`config.mk`:
```
export PLATFORM = ihp-sg13g2
export DESIGN_NAME = array_scan_controller
export DESIGN_NICKNAME = d
export VERILOG_FILES = /design/src/rtl/array_scan_controller_pkg.sv /design/src/rtl/array_scan_controller_group_element_counter.sv /design/src/rtl/array_scan_controller.sv
export SDC_FILE = /design/constraint.sdc
export NUM_CORES = 1
export LEC_CHECK = 0
export ABC_AREA = 1
export BUFFER_PORTS_ARGS = -buffer_cell sg13g2_buf_2
export CORE_AREA = 24 24 87 90
export DETAILED_ROUTE_END_ITERATION = 12
export DIE_AREA = 0 0 111 114
export GPL_TIMING_DRIVEN = 0
export PLACE_DENSITY_LB_ADDON = 0.1
export SETUP_SLACK_MARGIN = 0.05
export SYNTH_ARGS = -nofsm -noshare
export SYNTH_HDL_FRONTEND = slang
export SYNTH_SLANG_ARGS = --single-unit
```
`constraint.sdc`:
```
create_clock -name clock -period 1.8 [get_ports clock]
set_input_delay 0.36 -clock clock [delete_from_list [all_inputs] [get_ports clock]]
set_output_delay 0.36 -clock clock [all_outputs]
set_load 0.05 [all_outputs]
```
`src/rtl/array_scan_controller_pkg.sv`:
```
// Shared helpers and FSM encoding for the array scan controller.
package array_scan_controller_pkg;

  // Number of bits needed to represent value (0 for value == 0).
  function automatic int unsigned log2(input int unsigned value);
    int unsigned bits;
    bits = 0;
    for (int i = 0; i < 32; i++) begin
      if ((value >> i) != 0) bits = i + 1;
    end
    return bits;
  endfunction

  typedef enum logic [1:0] {
    StIdle  = 2'd0,
    StScan  = 2'd1,
    StDrain = 2'd2
  } state_e;

endpackage

```
`src/rtl/array_scan_controller_group_element_counter.sv`:
```
// Address / element-in-group / group counters for one array scan.
module group_element_counter
  import array_scan_controller_pkg::*;
#(
  parameter int unsigned DIM = 4,
  parameter int unsigned MAX = 8,
  localparam int unsigned ADDR_W = log2(MAX - 1),
  localparam int unsigned ELEM_W = log2(DIM - 1),
  localparam int unsigned GRP_W  = log2(MAX / DIM - 1) + 1
) (
  input  logic              clock,
  input  logic              reset,
  input  logic              clear,
  input  logic              advance,
  output logic [ADDR_W-1:0] addr,
  output logic [ELEM_W-1:0] elem,
  output logic [GRP_W-1:0]  group,
  output logic              is_last_elem,
  output logic              is_last_addr
);

  localparam int unsigned NumGroups = MAX / DIM;

  logic [ADDR_W-1:0] addr_q, addr_d;
  logic [ELEM_W-1:0] elem_q, elem_d;
  logic [GRP_W-1:0]  group_q, group_d;
  logic              is_last_group;

  assign is_last_elem  = (elem_q == ELEM_W'(DIM - 1));
  assign is_last_addr  = (addr_q == ADDR_W'(MAX - 1));
  assign is_last_group = (group_q == GRP_W'(NumGroups - 1));

  assign addr  = addr_q;
  assign elem  = elem_q;
  assign group = group_q;

  // Next counter values: clear wins, otherwise step on each issued element.
  always_comb begin
    addr_d  = addr_q;
    elem_d  = elem_q;
    group_d = group_q;
    if (clear) begin
      addr_d  = '0;
      elem_d  = '0;
      group_d = '0;
    end else if (advance) begin
      addr_d = is_last_addr ? '0 : addr_q + ADDR_W'(1);
      elem_d = is_last_elem ? '0 : elem_q + ELEM_W'(1);
      if (is_last_elem) begin
        group_d = is_last_group ? '0 : group_q + GRP_W'(1);
      end
    end
  end

  // Counter registers with synchronous active-low reset.
  always_ff @(posedge clock) begin
    if (!reset) begin
      addr_q  <= '0;
      elem_q  <= '0;
      group_q <= '0;
    end else begin
      addr_q  <= addr_d;
      elem_q  <= elem_d;
      group_q <= group_d;
    end
  end

endmodule

```
`src/rtl/array_scan_controller.sv`:
```
// Scan sequencer: issues one array read per cycle and tags the returning data.
module array_scan_controller
  import array_scan_controller_pkg::*;
#(
  parameter int unsigned DIM = 4,
  parameter int unsigned MAX = 8,
  localparam int unsigned ADDR_W = log2(MAX - 1),
  localparam int unsigned GRP_W  = log2(MAX / DIM - 1) + 1
) (
  input  logic              clock,
  input  logic              reset,
  input  logic              start,
  input  logic              abort,
  input  logic              hold,
  output logic [ADDR_W-1:0] mem_addr,
  output logic              mem_rd_en,
  output logic              elem_valid,
  output logic              last_elem,
  output logic              last_group,
  output logic [GRP_W-1:0]  group_idx,
  output logic              busy,
  output logic              done
);

  localparam int unsigned ELEM_W = log2(DIM - 1);

  state_e            state_q, state_d;
  logic              clear, done_set;
  logic [ELEM_W-1:0] elem;
  logic [GRP_W-1:0]  group;
  logic              is_last_elem, is_last_addr;

  group_element_counter #(
    .DIM(DIM),
    .MAX(MAX)
  ) u_counter (
    .clock       (clock),
    .reset       (reset),
    .clear       (clear),
    .advance     (mem_rd_en),
    .addr        (mem_addr),
    .elem        (elem),
    .group       (group),
    .is_last_elem(is_last_elem),
    .is_last_addr(is_last_addr)
  );

  // Element index always tracks the address position within its group.
  elem_tracks_addr: assert property (@(posedge clock) disable iff (!reset)
    int'(elem) == int'(mem_addr) % int'(DIM));

  // State register.
  always_ff @(posedge clock) begin
    if (!reset) state_q <= StIdle;
    else        state_q <= state_d;
  end

  // Next state: abort beats hold and the final issue; start only matters in idle.
  always_comb begin
    state_d = state_q;
    unique case (state_q)
      StIdle:  if (start) state_d = StScan;
      StScan: begin
        if (abort)                          state_d = StIdle;
        else if (mem_rd_en && is_last_addr) state_d = StDrain;
      end
      StDrain: state_d = StIdle;
      default: state_d = StIdle;
    endcase
  end

  // FSM outputs.
  always_comb begin
    mem_rd_en = (state_q == StScan) && !hold && !abort;
    busy      = (state_q != StIdle);
    clear     = (state_q == StIdle) && start;
    done_set  = (state_q == StDrain) && !abort;
  end

  // Tags delayed one stage so they line up with the memory read data.
  always_ff @(posedge clock) begin
    if (!reset) begin
      elem_valid <= 1'b0;
      last_elem  <= 1'b0;
      last_group <= 1'b0;
      group_idx  <= '0;
      done       <= 1'b0;
    end else begin
      elem_valid <= mem_rd_en;
      last_elem  <= mem_rd_en && is_last_elem;
      last_group <= mem_rd_en && (group == GRP_W'(MAX / DIM - 1));
      group_idx  <= group;
      done       <= done_set;
    end
  end

endmodule

```
==> impl_metrics.ini, run 1 <==
[critical_path]
ff2ff_path_depth = 5
critical_path.top_delay_family = simple AND/OR/NAND/NOR gates
timing_worst_setup_path_type = input pin to output port
critical_path_slowest_stage_cell = nand2_2
cp_data_arrival_time_ps = 980
crit_path_cell_trace = buf_2 > nor3_2 > nand2_2 > inv_4 > buf_2
critPathMostFrequentCell = buf_2
worstSetupStartpointType = input pin
critical_path_required_ps = 1440
logic_depth_of_the_worst_setup_path_including_buffers = 5
critical_path_peak_fanout = 5
cp.buffers_inverters = 3
max_stage_delay_ps = 180
end_kind = output port

[detailed_routing]
route.vias.total = 432
route.detailed.wl_per_inst_um = 18.0
wl_metal2_um = 867
drtIter0Drc = 9
drt-pass1-iter-count = 3
metal3RoutedLength_um = 936
drt_wl_total_mm = 1.80
post_drt_via_cell_ratio = 4.32
final_antenna_violating_net_count = 0
metal4RoutedLength_um = 0
drcViolationCount = 0

[sta]
final-max-slew-violation-count = 0
timing.fmax_mhz = 748
fin_crit_sh = 0.743
number_of_endpoints_failing_setup_at_the_final_stage = 0
skew_ps = 9.68
final.setup.worst_slack_ps = 462
rsz0062_at_grt = false
timing_hold_violations_final = 0
worst_slew_margin_rel = 0.932
max_fanout_violation_count = 0
layout_min_cycle_time_ps = 1340
final.setup.tns_ps = 0
worstMarginPinSlew_ps = 169

[floorplan]
io_pins = 16
tapCellCount = 0
die_area_sq_mm = 0.0127
start_util = 0.301
chipWidth_um = 111
core_area_sq_mm = 0.00380
rows = 16
fp.dieH_um = 114

[global_routing]
grt_first_pass_wirelength_mm = 2.81
initial_antenna_violation_count = 0
grt_pass1_vias = 445
globalRouteOverflowTotal = 0
pin_count_of_the_biggest_net_entering_global_routing = 6
grt_use_total = 0.0224

[yosys]
synthCells = 65
synth_top_cell_by_area = dfrbpq_1
netlist_area_sq_mm = 0.00114
synth.top_cell.area_share = 0.642
syn_avg_cell_area_sq_um = 17.6
number_of_synthesized_register_bits = 15
synth.yosys.seq_area_share = 0.642
yosysMostFrequentCell = dfrbpq_1
synth.top_cells.by_count = dfrbpq_1 (15), nand2_1 (12), nor2_1 (9)
yosys_most_used_dff = dfrbpq_1
yosys_cell_types = 18
ys.warnings.count = 1
synth_top_cells_by_area = dfrbpq_1 (64%), nand2_1 (7.6%), nor2_1 (5.7%)

[power_and_ir_drop]
power_per_cell_area_mw_per_mm2 = 428
irDropWorstVdd_mv = 1.12
total_leakage_power_nw = 149

[placement]
detailed_place_hpwl_mm = 1.44
port-buffer-count = 15
preCtsSetupSlack_ps = 435
gp_congestion = 0.498

[clock_tree]
cts.reportedPaths.clkPinSlew_ps = 50
cts_post_setup_buffers_inserted = 0
worstSkewPairLatency_ps = 180
max-clock-path-buffers = 2
resized_cells_post_cts = 0
cts.root.buffer_cell = buf_2
holdBufCountCts = 0
cts.sink_count = 15
clock_tree_from_tritoncts = built
htree_levels = 2
cts-buffers-inserted = 5

[min_path]
hold_path_depth = 1
holdCritPathClass = register to register

[cells_and_area]
layout-area-overhead-vs-synth_pct = 25.2
antenna_cells = 0
fill_cells = 261
drive_above_1_share = 0.260
nets = 106

[status]
outcome = completed

[run]
max-cap-violations = 0
## sequential cells by signal, summed over array words and instances, names as in the netlist
name	flops
group_idx	2
u_counter.addr	3
last_group	1
elem_valid	1
done	1
state_q	2
u_counter.group	2
last_elem	1
u_counter.elem	2
## per-layer routing
layer / global-route usage / vias to the layer above / part of all wire
Metal1: - / 266 / -
Metal2: 0.0486 / 166 / 0.48
Metal3: 0.0418 / 0 / 0.52
Metal4: 0 / 0 / 0
Metal5: 0 / - / 0
## worst register-to-register path, delay by kind of cell (launching register included)
family        cells  stage delay [ps]
simple gates      3              380
buf+inv           1               40
flops             1              210
xor+xnor          1              130
## path summary, 6_finish.rpt
path / start / endpoint / slack (ps)
worst max register to register: state_q[0]$_SDFFE_PN0P_ / u_counter.addr[0]$_SDFFE_PP0P_ / 920
worst min-delay path: u_counter.group[1]$_SDFFE_PP0P_ / last_group$_SDFF_PN0_ / 280
worst max-delay path: abort / mem_rd_en / 460
worst min register to register: u_counter.group[1]$_SDFFE_PP0P_ / last_group$_SDFF_PN0_ / 280
## layout make-up
| type | count | area [sq um] | area share |
|---|---|---|---|
| Multi-Input combinational cell | 39 | 341 | 0.238 |
| Timing Repair Buffer | 15 | 136 | 0.0949 |
| Tie cell | 15 | 109 | 0.0759 |
| Clock buffer | 5 | 45.4 | 0.0316 |
| Inverter | 10 | 61.7 | 0.0430 |
| Sequential cell | 15 | 735 | 0.513 |
| Clock inverter | 1 | 5.44 | 0.00380 |
## cells in the final DEF, fill, tap and decap left out, drive strengths merged
cell	netlist	final
dfrbpq	15	15
nand4	1	1
nand2b	3	3
xor2	1	1
inv	10	11
tiehi	1	15
a21oi	3	3
nor3	5	5
nand2	13	13
buf	0	20
nor2b	3	3
nor2	9	9
nand3	1	1
## stage by stage
step	instances	hold WS (ps)	power (mW)	instance area, sq um	utilization
CTS	100	285	0.622	1430	0.377
global placement	94	270	0.487	1380	0.364
detailed placement	94	269	0.488	1380	0.364
finish	100	276	0.613	1430	0.377
floorplan	79	246	0.478	1250	-
global route	100	279	0.637	1430	0.377
## logic make-up after synthesis
kind of cell    count (synthesis)  synth area share
simple gates                   35             0.261
other cells                     1           0.00634
xor+xnor                        1            0.0127
buf+inv                        10            0.0539
compound gates                  3            0.0238
flops                          15             0.642
## where the power goes
group	total [mW]	internal, mW	switching (mW)
Clock	0.133	0.0566	0.0759
Combinational	0.0273	0.00785	0.0195
Sequential	0.453	0.452	0.00128
Total	0.613	0.516	0.0966
Note: power is estimated with default switching activity, not from simulation.
==> inputs of run 2 (changes only) <==
==> constraint.sdc (replaced) <==
create_clock -name clock -period 1.2 [get_ports clock]
set_input_delay 0.24 -clock clock [delete_from_list [all_inputs] [get_ports clock]]
set_output_delay 0.24 -clock clock [all_outputs]
set_load 0.05 [all_outputs]
==> impl_metrics.ini, run 2 (synthesis results as in run 1) <==
[critical_path]
critical_path_required_ps = 960
endpoint = mem_rd_en
critical_path_slowest_stage_cell = dfrbpq_2
cp.buffers_inverters = 3
max_stage_delay_ps = 200
regToRegStartpoint = state_q[0]$_SDFFE_PN0P_
worst_r2r_endpoint = u_counter.addr[0]$_SDFFE_PP0P_
timing_worst_setup_path_type = register to output port
ff2ff_path_depth = 6
critical_path.top_delay_family = simple AND/OR/NAND/NOR gates
cp_data_arrival_time_ps = 800
critical_path.startpoint = state_q[0]$_SDFFE_PN0P_
logic_depth_of_the_worst_setup_path_including_buffers = 5
worstSetupStartpointType = register
r2r_slack_ps = 280
end_kind = output port
critical_path_peak_fanout = 4
crit_path_cell_trace = inv_2 > nor3_2 > nand2_2 > inv_4 > buf_8

[clock_tree]
cts-buffers-inserted = 5
cts.reportedPaths.clkPinSlew_ps = 50
cts.root.buffer_cell = buf_2
holdBufCountCts = 0
worstSkewPairLatency_ps = 180
max-clock-path-buffers = 2
clock_tree_from_tritoncts = built
cts.sink_count = 15
htree_levels = 2

[cells_and_area]
final_cell_mix = buf_2 (19), tiehi (15), dfrbpq_1 (14)
largest_register_ffs = 3
antenna_cells = 0
multi_input_area_sq_um = 341
layout-area-overhead-vs-synth_pct = 27.9
nets = 108
finalInstanceArea_sq_mm = 0.00146
layout.cells.most_common = buf_2
seqCellArea_sq_um = 737
drive_above_1_share = 0.265
fill_cells = 260

[global_routing]
pin_count_of_the_biggest_net_entering_global_routing = 6
globalRouteOverflowTotal = 0
grt_pass1_vias = 449
grt_use_total = 0.0225
initial_antenna_violation_count = 0
grt_first_pass_wirelength_mm = 2.82

[floorplan]
io_pins = 16
core_area_sq_mm = 0.00380
tapCellCount = 0
start_util = 0.301
fp.dieH_um = 114
rows = 16
chipWidth_um = 111
die_area_sq_mm = 0.0127

[sta]
timing.fmax_mhz = 962
worst_slew_margin_rel = 0.940
layout_min_cycle_time_ps = 1040
timing_hold_violations_final = 0
number_of_endpoints_failing_setup_at_the_final_stage = 0
worstMarginPinSlew_ps = 151
fin_crit_sh = 0.866
final.setup.tns_ps = 0
rsz0062_at_grt = false
final-max-slew-violation-count = 0
skew_ps = 9.02
max_fanout_violation_count = 0

[run]
max-cap-violations = 0

[detailed_routing]
final_antenna_violating_net_count = 0
metal3RoutedLength_um = 948
wl_metal2_um = 861
post_drt_via_cell_ratio = 4.31
drt-pass1-iter-count = 3
route.vias.total = 440
drtIter0Drc = 18
metal4RoutedLength_um = 0
drt_wl_total_mm = 1.81
highest_routed_layer = Metal3
drcViolationCount = 0
route.detailed.wl_per_inst_um = 17.7

[power_and_ir_drop]
power_per_cell_area_mw_per_mm2 = 630
irDropWorstVdd_mv = 1.68
total_leakage_power_nw = 148

[placement]
place_area_sq_mm = 0.00138
gp_congestion = 0.498
detailed_place_hpwl_mm = 1.44
port-buffer-count = 15

[min_path]
holdCritPathClass = input pin to register

[status]
outcome = completed
[run 2: stage by stage]
stage          hold WS [ps]  setup slack [ps]  utilization  instances  total power [mW]
2_1_floorplan           246               348            -         79             0.718
3_3_place_gp            270              79.8        0.364         94             0.731
3_5_place_dp            269              74.9        0.364         94             0.731
4_1_cts                 175              53.1        0.379        101             0.933
5_1_grt                 160              72.6        0.385        102             0.959
6_report                186               160        0.385        102             0.923
[run 2: worst min-delay path by stage]
| stage | start | endpoint | slack (ps) | cells after the start |
|---|---|---|---|---|
| floorplan | u_counter.group[1]$_SDFFE_PP0P_ | last_group$_SDFF_PN0_ | 250 | 1 |
| global placement | u_counter.group[1]$_SDFFE_PP0P_ | last_group$_SDFF_PN0_ | 270 | 1 |
| detailed placement | u_counter.group[1]$_SDFFE_PP0P_ | last_group$_SDFF_PN0_ | 270 | 1 |
| CTS | abort | done$_SDFF_PN0_ | 170 | 2 |
| global route | abort | done$_SDFF_PN0_ | 160 | 2 |
| finish | abort | done$_SDFF_PN0_ | 190 | 2 |
[run 2: report_power, final]
| group | internal (mW) | total (mW) | switching, mW |
|---|---|---|---|
| clock network | 0.0849 | 0.199 | 0.114 |
| logic | 0.0138 | 0.0435 | 0.0296 |
| registers | 0.679 | 0.681 | 0.00191 |
| total | 0.778 | 0.923 | 0.145 |
[run 2: cell type report]
| cell class | count | area share |
|---|---|---|
| tie | 15 | 0.0743 |
| sequential | 15 | 0.503 |
| timing repair buffer | 17 | 0.113 |
| multi-input combinational | 39 | 0.233 |
| inverter | 10 | 0.0421 |
| clock inverter | 1 | 0.00372 |
| clock buffer | 5 | 0.0310 |
[run 2: worst reg2reg max path, delay by kind of cell (launching register included)]
kind | cells | stage delay [ps]
xor gates and xnor gates | 1 | 110
buffers and inverters | 2 | 170
DFF | 1 | 200
and+or+nand+nor | 3 | 320
[run 2: repair_timing]
| item | 4_1_cts | 5_1_grt |
|---|---|---|
| setup buffers | 1 | 1 |
| hold endpoints to repair | 0 | 0 |
| pin swaps | 1 | 2 |
| gates resized for setup | 0 | 3 |
| endpoints found under the setup margin | 1 | 1 |
[run 2: per-layer routing]
metal | vias to the layer above | global-route usage
Metal1 | 272 | -
Metal2 | 168 | 0.0482
Metal4 | 0 | 0
Metal3 | 0 | 0.0423
Metal5 | - | 0
==> inputs of run 3 (changes only) <==
==> constraint.sdc (replaced) <==
create_clock -name clock -period 1.28 [get_ports clock]
set_input_delay 0.256 -clock clock [delete_from_list [all_inputs] [get_ports clock]]
set_output_delay 0.256 -clock clock [all_outputs]
set_load 0.05 [all_outputs]
==> impl_metrics.ini, run 3 (synthesis results as in run 1) <==
[status]
outcome = completed

[critical_path]
critical_path_required_ps = 1020
max_stage_delay_ps = 210
worstSetupStartpointType = register
critical_path.top_delay_family = simple AND/OR/NAND/NOR gates
cp_data_arrival_time_ps = 870
end_kind = output port
timing_worst_setup_path_type = register to output port
cp.buffers_inverters = 3
crit_path_cell_trace = inv_2 > nor3_2 > nand2_2 > inv_4 > buf_2
critical_path_slowest_stage_cell = dfrbpq_1
critical_path_peak_fanout = 4

[detailed_routing]
metal4RoutedLength_um = 0
metal3RoutedLength_um = 948
final_antenna_violating_net_count = 0
drt-pass1-iter-count = 3
route.vias.total = 439
drtIter0Drc = 12
post_drt_via_cell_ratio = 4.30
drt_wl_total_mm = 1.82
wl_metal2_um = 868
route.detailed.wl_per_inst_um = 17.8
drcViolationCount = 0

[floorplan]
io_pins = 16
core_area_sq_mm = 0.00380
fp.dieH_um = 114
die_area_sq_mm = 0.0127
rows = 16
tapCellCount = 0
start_util = 0.301
chipWidth_um = 111

[cells_and_area]
layout-area-overhead-vs-synth_pct = 26.5
finalInstanceArea_sq_mm = 0.00145
fill_cells = 261
layout.cells.most_common = buf_2
antenna_cells = 0
cell_count_final_fillers_out = 102
final_cell_mix = buf_2 (20), dfrbpq_1 (15), tiehi (15)
drive_above_1_share = 0.255
nets = 108
largest_register_ffs = 3

[global_routing]
grt_first_pass_wirelength_mm = 2.82
initial_antenna_violation_count = 0
grt_pass1_vias = 449
globalRouteOverflowTotal = 0
pin_count_of_the_biggest_net_entering_global_routing = 6
grt_use_total = 0.0225

[sta]
worst_slew_margin_rel = 0.939
layout_min_cycle_time_ps = 1130
timing.fmax_mhz = 887
final.setup.tns_ps = 0
final-max-slew-violation-count = 0
skew_ps = 9.31
timing_hold_violations_final = 0
max_fanout_violation_count = 0
rsz0062_at_grt = false
fin_crit_sh = 0.881
worstMarginPinSlew_ps = 153
number_of_endpoints_failing_setup_at_the_final_stage = 0

[power_and_ir_drop]
intPower_mw = 0.727
netSwitchingPower_mw = 0.136
clockPowerShare = 0.216
swShare = 0.158
power_per_cell_area_mw_per_mm2 = 597
irDropWorstVdd_mv = 1.58
total_leakage_power_nw = 148
power_frac_seq = 0.738
pwr-share-comb = 0.046

[clock_tree]
cts-buffers-inserted = 5
max-clock-path-buffers = 2
cts.reportedPaths.clkPinSlew_ps = 50
clock_tree_from_tritoncts = built
htree_levels = 2
resized_cells_post_cts = 0
worstSkewPairLatency_ps = 180
holdBufCountCts = 0
cts.root.buffer_cell = buf_2
cts.sink_count = 15

[placement]
gp_congestion = 0.498
port-buffer-count = 15
place_inst = 94
place_area_sq_mm = 0.00138
detailed_place_hpwl_mm = 1.44

[run]
max-cap-violations = 0

[min_path]
holdCritPathClass = input pin to register
## run 3: per-layer routing
metal,part of all wire,global-route usage
Metal2,0.48,0.0482
Metal3,0.52,0.0423
Metal4,0,0
Metal5,0,0
## run 3: worst paths after layout
path                                                 startpoint                              to  slack (ps)  depth (start not counted)
worst max-delay path                    state_q[0]$_SDFFE_PN0P_                       mem_rd_en         150                          5
worst min-delay path                                      abort                 done$_SDFF_PN0_         200                          2
worst max register to register          state_q[0]$_SDFFE_PN0P_  u_counter.addr[0]$_SDFFE_PP0P_         340                          6
worst min register to register  u_counter.group[1]$_SDFFE_PP0P_           last_group$_SDFF_PN0_         280                          1
## run 3: area by class of cell
class	instances	area [sq um]	share of cell area
Clock buffer	5	45.4	0.0313
Timing Repair Buffer	17	151	0.104
Tie cell	15	109	0.0752
Inverter	10	61.7	0.0426
Sequential cell	15	735	0.508
Clock inverter	1	5.44	0.00376
Multi-Input combinational cell	39	341	0.236
## run 3: power by group through the flow
stage	sequential, mW	clock [mW]	combinational, mW
after detailed placement	0.647	0	0.0387
after global placement	0.647	0	0.0384
after global routing	0.636	0.217	0.0447
after CTS	0.637	0.199	0.0392
final	0.637	0.187	0.0395
after floorplan	0.649	0	0.0240
## run 3: per-stage QoR
stage / power (mW) / setup WS (ps) / util / hold WS [ps]
after CTS: 0.874 / 117 / 0.379 / 191
after detailed placement: 0.686 / 123 / 0.364 / 269
final: 0.864 / 152 / 0.381 / 202
after global placement: 0.685 / 128 / 0.364 / 270
after floorplan: 0.673 / 402 / - / 246
after global routing: 0.897 / 64.1 / 0.381 / 176
## run 3: repair_timing
action | in CTS | in global routing
setup buffers | 1 | 1
pin swaps | 1 | 1
setup endpoints to repair | 1 | 1
